$ cat src/rtl/seven_seg_pkg.sv
// Shared constants for the seven-segment encoder/decoder pair: the active-low
// digit patterns (g..a), the special decode codes and the dwell FSM state type.
package seven_seg_pkg;

    localparam logic [6:0] SEG_0     = 7'b1000000;
    localparam logic [6:0] SEG_1     = 7'b1111001;
    localparam logic [6:0] SEG_2     = 7'b0100100;
    localparam logic [6:0] SEG_3     = 7'b0110000;
    localparam logic [6:0] SEG_4     = 7'b0011001;
    localparam logic [6:0] SEG_5     = 7'b0010010;
    localparam logic [6:0] SEG_6     = 7'b0000010;
    localparam logic [6:0] SEG_7     = 7'b1111000;
    localparam logic [6:0] SEG_8     = 7'b0000000;
    localparam logic [6:0] SEG_9     = 7'b0010000;
    localparam logic [6:0] SEG_BLANK = 7'b1111111;

    localparam logic [3:0] BLANK_CODE = 4'hF;
    localparam logic [3:0] ERR_CODE   = 4'hE;

    typedef enum logic [1:0] {
        ST_IDLE     = 2'd0,
        ST_DWELL    = 2'd1,
        ST_CAPTURED = 2'd2
    } dwell_state_e;

endpackage

$ cat src/rtl/seven_segment_pattern_decode.sv
// Combinational inverse of the BCD-to-seven-segment encoder: maps one active-low
// segment byte to {code, dp, err}; unknown patterns decode to ERR_CODE.
module seven_segment_pattern_decode
    import seven_seg_pkg::*;
(
    input  logic [7:0] segment,
    output logic [3:0] code,
    output logic       dp,
    output logic       err
);

    always_comb begin
        code = ERR_CODE;
        err  = 1'b1;
        dp   = ~segment[7];
        case (segment[6:0])
            SEG_0:     begin code = 4'd0;       err = 1'b0; end
            SEG_1:     begin code = 4'd1;       err = 1'b0; end
            SEG_2:     begin code = 4'd2;       err = 1'b0; end
            SEG_3:     begin code = 4'd3;       err = 1'b0; end
            SEG_4:     begin code = 4'd4;       err = 1'b0; end
            SEG_5:     begin code = 4'd5;       err = 1'b0; end
            SEG_6:     begin code = 4'd6;       err = 1'b0; end
            SEG_7:     begin code = 4'd7;       err = 1'b0; end
            SEG_8:     begin code = 4'd8;       err = 1'b0; end
            SEG_9:     begin code = 4'd9;       err = 1'b0; end
            SEG_BLANK: begin code = BLANK_CODE; err = 1'b0; end
            default:   begin code = ERR_CODE;   err = 1'b1; end
        endcase
    end

endmodule

$ cat src/rtl/seven_segment_frame_monitor.sv
// Snoops a multiplexed active-low seven-segment bus, captures each digit once it
// has dwelt stably, and publishes a whole frame atomically when every digit is seen.
module seven_segment_frame_monitor
    import seven_seg_pkg::*;
#(
    parameter int DIGITS        = 4,
    parameter int STABLE_CYCLES = 4
) (
    input  logic                  clk,
    input  logic                  rst_n,
    input  logic [7:0]            segment_data,
    input  logic [DIGITS-1:0]     digit_sel,
    output logic [4*DIGITS-1:0]   bcd_out,
    output logic [DIGITS-1:0]     dp_out,
    output logic [DIGITS-1:0]     digit_err,
    output logic                  frame_valid,
    output logic                  frame_err
);

    localparam int CW = $clog2(STABLE_CYCLES + 1);
    localparam int IW = (DIGITS > 1) ? $clog2(DIGITS) : 1;
    localparam int ZW = $clog2(DIGITS + 1);

    logic [7:0]        seg_q, prev_seg;
    logic [DIGITS-1:0] sel_q, prev_sel;
    dwell_state_e      state, state_nx;
    logic [CW-1:0]     cnt, cnt_nx;
    logic              capture;

    logic [ZW-1:0]     low_count;
    logic [IW-1:0]     digit_idx;
    logic              sample_valid;
    logic              sample_same;

    logic [3:0]        dec_code;
    logic              dec_dp, dec_err;

    logic [3:0]        shadow_code [DIGITS];
    logic [DIGITS-1:0] shadow_dp, shadow_err;
    logic [DIGITS-1:0] seen, seen_nx, capture_mask;
    logic [3:0]        commit_code [DIGITS];
    logic [DIGITS-1:0] commit_dp, commit_err;
    logic              commit;

    seven_segment_pattern_decode u_decode (
        .segment (seg_q),
        .code    (dec_code),
        .dp      (dec_dp),
        .err     (dec_err)
    );

    // A sample is usable only when exactly one anode is driven low.
    always_comb begin
        low_count = '0;
        digit_idx = '0;
        for (int i = 0; i < DIGITS; i++) begin
            if (!sel_q[i]) begin
                low_count = low_count + ZW'(1);
                digit_idx = i[IW-1:0];
            end
        end
    end

    assign sample_valid = (low_count == ZW'(1));
    assign sample_same  = (seg_q == prev_seg) && (sel_q == prev_sel);

    always_ff @(posedge clk or negedge rst_n) begin
        if (!rst_n) begin
            seg_q    <= 8'hFF;
            sel_q    <= '1;
            prev_seg <= 8'hFF;
            prev_sel <= '1;
            state    <= ST_IDLE;
            cnt      <= '0;
        end else begin
            seg_q    <= segment_data;
            sel_q    <= digit_sel;
            prev_seg <= seg_q;
            prev_sel <= sel_q;
            state    <= state_nx;
            cnt      <= cnt_nx;
        end
    end

    always_comb begin
        state_nx = state;
        cnt_nx   = cnt;
        capture  = 1'b0;
        if (!sample_valid) begin
            state_nx = ST_IDLE;
            cnt_nx   = '0;
        end else begin
            case (state)
                ST_IDLE: begin
                    state_nx = ST_DWELL;
                    cnt_nx   = CW'(1);
                end
                ST_DWELL: begin
                    if (!sample_same) begin
                        cnt_nx = CW'(1);
                    end else if (cnt == CW'(STABLE_CYCLES - 1)) begin
                        capture  = 1'b1;
                        state_nx = ST_CAPTURED;
                        cnt_nx   = CW'(STABLE_CYCLES);
                    end else begin
                        cnt_nx = cnt + CW'(1);
                    end
                end
                ST_CAPTURED: begin
                    if (!sample_same) begin
                        state_nx = ST_DWELL;
                        cnt_nx   = CW'(1);
                    end
                end
                default: begin
                    state_nx = ST_IDLE;
                    cnt_nx   = '0;
                end
            endcase
        end
    end

    // The frame view includes a capture landing on this same edge.
    always_comb begin
        capture_mask = '0;
        if (capture) capture_mask[digit_idx] = 1'b1;
        seen_nx = seen | capture_mask;
        commit  = capture && (&seen_nx);
        for (int i = 0; i < DIGITS; i++) begin
            commit_code[i] = capture_mask[i] ? dec_code : shadow_code[i];
            commit_dp[i]   = capture_mask[i] ? dec_dp   : shadow_dp[i];
            commit_err[i]  = capture_mask[i] ? dec_err  : shadow_err[i];
        end
    end

    always_ff @(posedge clk or negedge rst_n) begin
        if (!rst_n) begin
            for (int i = 0; i < DIGITS; i++) shadow_code[i] <= BLANK_CODE;
            shadow_dp   <= '0;
            shadow_err  <= '0;
            seen        <= '0;
            bcd_out     <= {DIGITS{BLANK_CODE}};
            dp_out      <= '0;
            digit_err   <= '0;
            frame_valid <= 1'b0;
            frame_err   <= 1'b0;
        end else begin
            frame_valid <= commit;
            seen        <= commit ? '0 : seen_nx;
            if (capture) begin
                shadow_code[digit_idx] <= dec_code;
                shadow_dp[digit_idx]   <= dec_dp;
                shadow_err[digit_idx]  <= dec_err;
            end
            if (commit) begin
                for (int i = 0; i < DIGITS; i++) bcd_out[4*i +: 4] <= commit_code[i];
                dp_out    <= commit_dp;
                digit_err <= commit_err;
                frame_err <= |commit_err;
            end
        end
    end

endmodule

$ cat config.mk
export PLATFORM = asap7
export DESIGN_NAME = seven_segment_frame_monitor
export DESIGN_NICKNAME = d
export VERILOG_FILES = /design/src/rtl/seven_seg_pkg.sv /design/src/rtl/seven_segment_pattern_decode.sv /design/src/rtl/seven_segment_frame_monitor.sv
export SDC_FILE = /design/constraint.sdc
export NUM_CORES = 1
export LEC_CHECK = 0
export BUFFER_PORTS_ARGS = -buffer_cell BUFx4_ASAP7_75t_R
export CORE_MARGIN = 0.75
export CORE_UTILIZATION = 50
export CORNER = WC
export DETAILED_ROUTE_END_ITERATION = 10
export GPL_ROUTABILITY_DRIVEN = 0
export PLACE_DENSITY = 0.74
export SLEW_MARGIN = 20
export SYNTH_ARGS = -nofsm -noshare
export SYNTH_HDL_FRONTEND = slang
export SYNTH_SLANG_ARGS = --single-unit
$ cat constraint.sdc
# times in ps, capacitances in fF
create_clock -name clk -period 570 [get_ports clk]
set_input_delay 57 -clock clk [delete_from_list [all_inputs] [get_ports clk]]
set_output_delay 57 -clock clk [all_outputs]
set_load 1 [all_outputs]
* Word-level counts from Yosys, hierarchy flattened
Cells that the tools add are included. W data, S select, Z words.
Operators by class: shift-type cells 0, order comparisons 4, eq/ne operators 19, divide/modulo/power cells 0, reductions and logical operators 10, bitwise operators 3, add/subtract/negate cells 4, muxes and demuxes 44, $mul 0
Operators with widths (count):
- $pmux W4 S11 | 1
- $eq A7 B7 Y1 const B | 4
- $mux W4 | 7
- $eq A7 B5 Y1 const B | 3
- $mux W3 | 7
- $bwmux W16 | 1
- $mux W1 | 16
- $eq A7 B6 Y1 const B | 2
- $add A3 B1 Y3 const B | 4
- $mux W2 | 6
- $reduce_or A11 Y1 | 1
- $ne A3 B3 Y1 const B | 3
- $pmux W3 S3 | 1
- $bwmux W4 | 2
- $demux W4 S2 | 1
- $eq A8 B8 Y1 | 1
- $eq A7 B2 Y1 const B | 1
- $logic_not A7 Y1 | 1
- $pmux W2 S3 | 1
- $eq A4 B4 Y1 | 1
- $logic_and A1 B1 Y1 | 4
- $or A4 B4 Y4 | 1
- $reduce_and A4 Y1 | 1
- $reduce_or A4 Y1 | 1
- 13 further kinds | 13
Word-level totals: word-level logic and storage cells 102, memories 0, bits in writable memories 0, output and inout port bits 26, bits in registers 83, memory bits (read-only) 0, input bits 14, bits in latches 0

* Depth between registers and ports, before layout
Gate-level depths: netlist (run 1).
depth in word-level cells 14, mapped depth 11, mapped depth without buffers 7

* Cells and area by module
From an unflattened synthesis (run 1), not the netlist that was laid out.
Second synthesis, totals: cells, all modules 354, area total of the unflattened synthesis 57.197 µm²
Modules (own cells, without submodules):
- seven_segment_frame_monitor | area an instance 52.780 µm², cells each 309, sequential area each 31.464 µm², instances 1
- seven_segment_pattern_decode | area an instance 4.418 µm², cells each 45, sequential area each 0.000 µm², instances 1

* Least setup slack after synthesis (run 1)
Ideal clock, no wire load.
kind reg-to-reg, start point register seg_q[3], end point register bcd_out[15], path buffers 3, data arrival time 585.1 ps, data required time 535.9 ps, cell stages (with the launch flop) 11, path slack -49.2 ps, library setup time 34.1 ps, period minus slack after synthesis 619.2 ps, path through DFFASRHQNx1 > XOR2x2 > OR4x1 > OR3x1 > OR5x1 > BUFx3 > AO221x1 > BUFx6f > BUFx4f > NAND2x1 > OA21x2
On the way: word-level cells in the longest chain between the ends 9, elaborated cells between the ends (all ways) 22, those cells by class eq/ne (11); mux (6); bitwise (1); reduce/logical (4)
Ends and longest elaborated chain:
- start: declaration | line seven_segment_frame_monitor.sv:24 | logic [7:0] seg_q, prev_seg;
- start signal: assignment | line seven_segment_frame_monitor.sv:76 | seg_q <= segment_data;
- $eq A8 B8 Y1 | line seven_segment_frame_monitor.sv:65 | assign sample_same = (seg_q == prev_seg) && (sel_q == prev_sel);
- $logic_and A1 B1 Y1 | line seven_segment_frame_monitor.sv:65
- $mux W1 | line seven_segment_frame_monitor.sv:99 | if (!sample_same) begin
- $mux W1 | line seven_segment_frame_monitor.sv:93 | case (state)
- $mux W1 | line seven_segment_frame_monitor.sv:89 | if (!sample_valid) begin
- $mux W4 | line seven_segment_frame_monitor.sv:126 | if (capture) capture_mask[digit_idx] = 1'b1;
- $or A4 B4 Y4 | line seven_segment_frame_monitor.sv:127 | seen_nx = seen | capture_mask;
- $reduce_and A4 Y1 | line seven_segment_frame_monitor.sv:128 | commit = capture && (&seen_nx);
- $logic_and A1 B1 Y1 | line seven_segment_frame_monitor.sv:128
- end signal: assignment | line seven_segment_frame_monitor.sv:142 | bcd_out <= {DIGITS{BLANK_CODE}};
- end: declaration | line seven_segment_frame_monitor.sv:13 | output logic [4*DIGITS-1:0] bcd_out,
Several ways; a longest one is shown, not always the timed one. A chain may end at the register's enable or synchronous reset.

* Worst setup path in the final report (run 1)
start point register sel_q[1], end point register digit_err[1]
On the way: word-level cells in the longest chain between the ends 11, elaborated cells between the ends (all ways) 24, those cells by class add/sub (2); order compare (2); eq/ne (2); mux (13); bitwise (1); reduce/logical (4)
Ends and longest elaborated chain:
- start: declaration | line seven_segment_frame_monitor.sv:25 | logic [DIGITS-1:0] sel_q, prev_sel;
- start signal: assignment | line seven_segment_frame_monitor.sv:77 | sel_q <= digit_sel;
- $mux W3 / $mux W1 (equally long branches) | line seven_segment_frame_monitor.sv:57 | if (!sel_q[i]) begin
- $add A3 B1 Y3 / $mux W2 (equally long branches) | line seven_segment_frame_monitor.sv:58, seven_segment_frame_monitor.sv:57
- $mux W3 / $mux W2 (equally long branches) | line seven_segment_frame_monitor.sv:57
- $add A3 B1 Y3 (tied with other cells) | line seven_segment_frame_monitor.sv:58 | low_count = low_count + ZW'(1);
- $mux W3 / $logic_and A1 B1 Y1 (equally long branches) | line seven_segment_frame_monitor.sv:57, seven_segment_frame_monitor.sv:126
- $eq A3 B1 Y1 / $mux W1 (equally long branches) | line seven_segment_frame_monitor.sv:64, seven_segment_frame_monitor.sv:126
- $mux W1 / $demux W1 S2 (equally long branches) | line seven_segment_frame_monitor.sv:89, seven_segment_frame_monitor.sv:126
- $mux W4 | line seven_segment_frame_monitor.sv:126
- $or A4 B4 Y4 | line seven_segment_frame_monitor.sv:127
- $reduce_and A4 Y1 | line seven_segment_frame_monitor.sv:128
- $logic_and A1 B1 Y1 | line seven_segment_frame_monitor.sv:128
- end signal: assignment | line seven_segment_frame_monitor.sv:158 | digit_err <= commit_err;
- end: declaration | line seven_segment_frame_monitor.sv:15 | output logic [DIGITS-1:0] digit_err,
Several ways; a longest one is shown, not always the timed one.

==> run metrics, run 1 <==
NetSw 0.0000620 W; post-synthesis async set-or-reset flop share 100%; Root Buffer BUFx2; top cell type's share of synthesized area 56.0%; # port buffers 39; Initial Util 50.4%; Antenna diodes 0; Synth Area per Inst 0.159 sq um; R2R cell count 8; critical path cell sequence XOR2x2 > OR4x1 > OR3x1 > OR5x1 > AO221x2 > BUFx12f > NAND2x1 > OA21x2; crit path DAT 650 ps; Most used DFF post-synth DFFASRHQNx1; worst vdd ir roughly 1.3 mV; slowest stage cell, crit path DFFASRHQNx1; cell depth of the worst setup path 8; worst setup margin -5.78 ps; Synth top cells by count DFFASRHQNx1, INVx1, OA21x2, NAND2x1, AO21x1; placed insts 563; Area growth, synth to finish 26.3%; CTS tree done; crit path max fanout 20; Setup TNS -56.7 ps; WL M3 roughly 500 um; routed len/inst 1.56 um; First-pass DRT Iterations 3; Seq pwr share 47.3%; Die Y between 10 and 15 um; M2 WL 352 um; Final ANT Viol Nets 0; dpl ws 6.77 ps; Finished Layout Cells 615; CP Capture Type register; Vias 3667; P per Cell Area 2560 nW/um^2; most numerous cell in the Yosys netlist DFFASRHQNx1; sequential cell area fraction in the yosys report a little under three fifths; GRT Overall Usage 8.26%; die width 12.1 um; core area 111 sq um; drt via density 5.96; fraction of layout cells with a size suffix above 1 about 37%; Lkg Pwr about 780 nW; hold crit path type input pin to register; Synth area leader DFFASRHQNx1; fin crit period 576 ps; slowest cell delay on critical path 111 ps; worst hold stages 3; Crit path max-delay family simple AND/OR/NAND/NOR gates; largest net degree at the start of global routing between 50 and 60; vias in the first global route 3441; failing checks negative setup slack; Syn. warnings 1; top cells by area, synth DFFASRHQNx1, OA21x2, NAND2x1, XOR2x2, AO21x1; cell count after synthesis between 300 and 400; Max Fclk 1740 MHz; clock latency at the later pin of the worst-skew pair just over 100 ps; Max Clock Skew 11.3 ps; Crit path required time between 600 and 700 ps; die area ~150 sq um; DP Area 66.7 sq um; H-tree depth 3; nets 546; Sw Ratio between 30% and 40%; io pins 40; Final Instance Area a little over 70 sq um; Worst Path Class, Setup register to register; CP startpoint kind register; max-cap viol count 0; critical path buffer and inverter count 1; Routed WL 958 um; Congestion Overflow GR 0; # rows 39; first-pass GRT wire length 1580 um; P_int 0.000119 W; post-detail-place hpwl around 690 um; period utilization 101%; RSZ-0062 raised after global routing true; endpoints failing setup 18; Max-slew headroom 29.6%; Slew Limit Fails 0; count of cell types in the netlist 29; final hold vios 0; WL M4 85 um; TritonCTS buffer count 9; Yosys reg bits 83; CTS sink count between 80 and 90; Clock Pin Slew Worst Setup and Hold Paths 63 ps; Least-Margin Pin Slew 225 ps; maximum buffer depth of the clock tree 2; Util after Layout between 60% and 70%; DRT iter0 DRCs 81; Combinational Power Share 13.9%; Netlist Area Pre-Place 56.2 sq um; drc violations 0; clock power share 38.8%; outcome finished, violations left
-- cell families after synthesis --
family / count (synthesis) / share of synthesized area [%]
buffers and inverters: 65 / 6.80
other: 1 / 0.0778
and+or+nand+nor: 112 / 18.8
xor gates and xnor gates: 14 / 4.00
AOI/OAI and AO/OA: 78 / 14.4
DFF: 83 / 56.0
-- placed cells by master, fill, tap and decap left out, types with 6 or more instances in the layout --
| master | count |
|---|---|
| BUFx2 | 69 |
| OR4x1 | 9 |
| AO21x1 | 24 |
| OA21x2 | 37 |
| NOR2x1 | 19 |
| NAND2x1 | 31 |
| OR3x1 | 6 |
| AOI21x1 | 7 |
| BUFx4 | 39 |
| INVx1 | 47 |
| OR5x1 | 7 |
| DFFASRHQNx1 | 83 |
| XOR2x2 | 14 |
| TIEHIx1 | 83 |
| AND2x2 | 16 |
-- power by group through the flow --
stage / sequential, W / clock (W) / combinational, W
finish: 0.0000860 / 0.0000705 / 0.0000252
global route: 0.0000862 / 0.0000761 / 0.0000267
CTS: 0.0000860 / 0.0000716 / 0.0000240
detailed placement: 0.0000888 / 0 / 0.0000218
global placement: 0.0000887 / 0 / 0.0000214
floorplan: 0.0000893 / 0 / 0.0000138
-- worst reg2reg max path, delay by kind of cell (launching register included) --
kind	cells	stage delay, ps
compound gates	2	116
flops	1	111
simple gates	4	226
buf+inv	1	46
xor+xnor	1	50
-- sequential cells by signal, indices dropped and copies added, names as in the netlist, 2 cells and up --
| register | count |
|---|---|
| bcd_out | 16 |
| shadow_code | 16 |
| prev_seg | 8 |
| seg_q | 8 |
| digit_err | 4 |
| dp_out | 4 |
| prev_sel | 4 |
| seen | 4 |
| sel_q | 4 |
| shadow_dp | 4 |
| shadow_err | 4 |
| cnt | 3 |
| state | 2 |
-- metal layers --
layer / share of wire, % / track usage [%]
M2: 37 / 18.7
M3: 53 / 17.0
M4: 8.9 / 2.84
M5: 1.7 / 2.10
M6: 0 / 0
M7: 0 / 0
-- cell type report --
type | count | area [sq um]
clock buffer | 11 | 0.933
clock inverter | 5 | 0.437
fill | 556 | 40.5
inverter | 47 | 2.06
multi-input combinational | 204 | 21.1
sequential | 83 | 31.5
tap | 78 | 2.27
tie | 83 | 3.63
timing repair buffer | 104 | 9.04
-- path summary, 6_finish.rpt --
path                               startpoint                       end  slack (ps)
hold / removal                segment_data[1]        seg_q[1]$_DFF_PN1_          11
setup reg to reg           sel_q[1]$_DFF_PN1_  digit_err[1]$_DFFE_PN0P_          -6
max in group asynchronous               rst_n        seg_q[4]$_DFF_PN1_         350
min in group asynchronous               rst_n  digit_err[0]$_DFFE_PN0P_          13
setup / recovery           sel_q[1]$_DFF_PN1_  digit_err[1]$_DFFE_PN0P_          -6
hold reg to reg             seen[2]$_DFF_PN0_         seen[2]$_DFF_PN0_          94
-- per-stage QoR --
step	total power [W]	hold slack, ps
after floorplan	0.000103	14.2
after global placement	0.000110	75.5
after detailed placement	0.000111	75.6
after CTS	0.000182	5.14
after global routing	0.000189	0.855
final	0.000182	10.6
-- what timing repair did --
item | CTS | global route
setup buffers | 0 | 0
setup endpoints to repair | 10 | 25
endpoints found under the hold margin | 27 | 10
pin swaps | 0 | 1
cloned | 0 | 1
gates resized for setup | 2 | 3
hold buffers | 25 | 10
Note: power is estimated with default switching activity, not from simulation.
==> inputs of run 2 (changes only) <==
--- a/config.mk
+++ b/config.mk
@@ -7,11 +7,12 @@
 export LEC_CHECK = 0
 export BUFFER_PORTS_ARGS = -buffer_cell BUFx4_ASAP7_75t_R
 export CORE_MARGIN = 0.75
-export CORE_UTILIZATION = 50
+export CORE_UTILIZATION = 54
 export CORNER = WC
 export DETAILED_ROUTE_END_ITERATION = 10
 export GPL_ROUTABILITY_DRIVEN = 0
-export PLACE_DENSITY = 0.74
+export HOLD_SLACK_MARGIN = 6.0
+export PLACE_DENSITY = 0.79
 export SLEW_MARGIN = 20
 export SYNTH_ARGS = -nofsm -noshare
 export SYNTH_HDL_FRONTEND = slang
==> constraint.sdc (replaced) <==
# times in ps, capacitances in fF
create_clock -name clk -period 570 [get_ports clk]
set_input_delay 114 -clock clk [delete_from_list [all_inputs] [get_ports clk]]
set_output_delay 114 -clock clk [all_outputs]
set_load 1 [all_outputs]
==> run metrics, run 2 (synthesized netlist as in run 1, its figures left out) <==
# rows 37 (-5.1%); clock power share 40.7% (+1.9 points); final hold vios 0 (unchanged); DP Area 66.6 sq um (about the same); Antenna diodes 0 (unchanged); Slew Limit Fails 0 (unchanged); critical path buffer and inverter count 1 (unchanged); first-pass GRT wire length 1540 um (-2.3%); dpl ws 2.49 ps (-4.28 ps); nets 524 (-4.0%); Least-Margin Pin Slew 208 ps (-17.0 ps); Congestion Overflow GR 0 (unchanged); Top Registers bcd_out (16), shadow_code (16); filler cell count 524 (-5.8%); die width 11.7 um (-3.3%); drc violations 0 (unchanged); failing checks negative setup slack; NetSw 0.0000587 W (-5.2%); TritonCTS buffer count 9 (unchanged); Lkg Pwr 763 nW (-2.1%); M2 WL 334 um (-5.1%); hold crit path type input pin to register; Max-slew headroom 35.0% (+5.3 points); Vias 3668 (+0.027%); P per Cell Area 2660 nW/um^2 (+3.7%); slowest cell delay on critical path 109 ps (-3 ps); total power 0.000184 W (+1.3%); worst vdd ir 0.908 mV (-29%); DRT iter0 DRCs 123 (+52%); crit path DAT 649 ps (about the same); CP Capture Type register; GRT Overall Usage 8.75% (+0.49 points); most frequent cells in the layout DFFASRHQNx1, TIEHIx1, BUFx2; worst setup margin -7.15 ps (-1.37 ps); drt via density 6.24 (+4.6%); Max Clock Skew 10.2 ps (-1.11 ps); CTS tree done; critical path cell sequence XOR2x2 > OR4x1 > OR3x1 > OR5x1 > AO221x2 > BUFx12f > NAND2x1 > OA21x2; highest metal used M5; Root Buffer BUFx2; RSZ-0062 raised after global routing true; Max Fclk 1730 MHz (-0.24%); Area growth, synth to finish 23.4%; Die Y 11.7 um (-3.3%); outcome finished, violations left; fin crit period 577 ps (+1.37 ps); Clock Pin Slew Worst Setup and Hold Paths 61 ps (-2 ps); largest net degree at the start of global routing 47 (-9.6%); vias in the first global route 3344 (-2.8%); maximum buffer depth of the clock tree 2 (unchanged); max-cap viol count 0 (unchanged); Seq pwr share 46.7% (-0.6 points); Routed WL 914 um (-4.6%); io pins 40 (unchanged); Combinational Power Share 12.6% (-1.3 points); crit path max fanout 22 (+10%); clock latency at the later pin of the worst-skew pair 100 ps (about the same); Finished Layout Cells 588 (-4.4%); First-pass DRT Iterations 3 (unchanged); routed len/inst 1.55 um (-0.21%); Sw Ratio 31.9% (-2.2 points); period utilization 101% (+0.24 points); fraction of layout cells with a size suffix above 1 34.4% (-2.6 points); post-detail-place hpwl 686 um (-0.78%); Crit path max-delay family simple AND/OR/NAND/NOR gates; Final Instance Area 69.3 sq um (-2.3%); Setup TNS -45.7 ps (+11.0 ps); CTS sink count 83 (unchanged); Crit path required time 642 ps (-3 ps); slowest stage cell, crit path DFFASRHQNx1; WL M3 462 um (-8.3%); CP startpoint kind register; # port buffers 39 (unchanged); die area 137 sq um (-6.5%); Initial Util 55.4% (+5.0 points); placed insts 560 (-0.53%); Final ANT Viol Nets 0 (unchanged); endpoints failing setup 12 (-6); P_int 0.000125 W (+4.7%); WL M4 91 um (+7.1%); core area 101 sq um (-9.0%); Worst Path Class, Setup register to register; H-tree depth 3 (unchanged)
run 2: layer usage:
layer  vias up  global-route usage [%]
M3         211                    17.5
M7           -                       0
M1        1393                       -
M4          27                    2.06
M2        2037                    20.4
M6           0                       0
M5           0                    3.39
run 2: cell type report:
cell class,count,area [sq um],area share (%)
inverters,47,2.11,3.05
well taps,74,2.16,3.11
tie cells,83,3.63,5.24
clock buffers,12,1.24,1.79
repair buffers,82,7.46,10.8
clock inverters,3,0.233,0.337
flip-flops and latches,83,31.5,45.4
multi-input cells,204,21.0,30.3
run 2: per-stage QoR:
| step | util (%) | hold slack [ps] |
|---|---|---|
| global placement | 65.7 | 94.2 |
| detailed placement | 65.7 | 95.2 |
| global route | 68.3 | 29.7 |
| floorplan | - | 71.2 |
| CTS | 67.3 | 9.91 |
| finish | 68.3 | 40.1 |
run 2: path summary, 6_finish.rpt:
| check | from | end | slack (ps) | depth (start not counted) |
|---|---|---|---|---|
| max in group asynchronous | rst_n | bcd_out[2]$_DFFE_PN1P_ | 346 | 2 |
| min in group asynchronous | rst_n | digit_err[0]$_DFFE_PN0P_ | 44 | 1 |
| worst min-delay path | digit_sel[0] | sel_q[0]$_DFF_PN1_ | 40 | 2 |
| worst max register to register | sel_q[3]$_DFF_PN1_ | dp_out[2]$_DFFE_PN0P_ | -7 | 8 |
| worst max-delay path | sel_q[3]$_DFF_PN1_ | dp_out[2]$_DFFE_PN0P_ | -7 | 8 |
| worst min register to register | seen[2]$_DFF_PN0_ | seen[2]$_DFF_PN0_ | 95 | 1 |
run 2: repair_timing:
item | CTS | global route
gates resized for setup | 3 | 5
setup buffers | 0 | 1
cloned | 0 | 0
hold buffers | 0 | 12
hold endpoints to repair | 0 | 12
endpoints found under the setup margin | 15 | 25
pin swaps | 1 | 1
run 2: power groups by stage:
stage | clock, W | sequential (W) | combinational [W]
floorplan | 0 | 0.0000893 | 0.0000138
global placement | 0 | 0.0000887 | 0.0000215
detailed placement | 0 | 0.0000888 | 0.0000217
CTS | 0.0000757 | 0.0000860 | 0.0000218
global route | 0.0000797 | 0.0000862 | 0.0000246
finish | 0.0000749 | 0.0000860 | 0.0000231
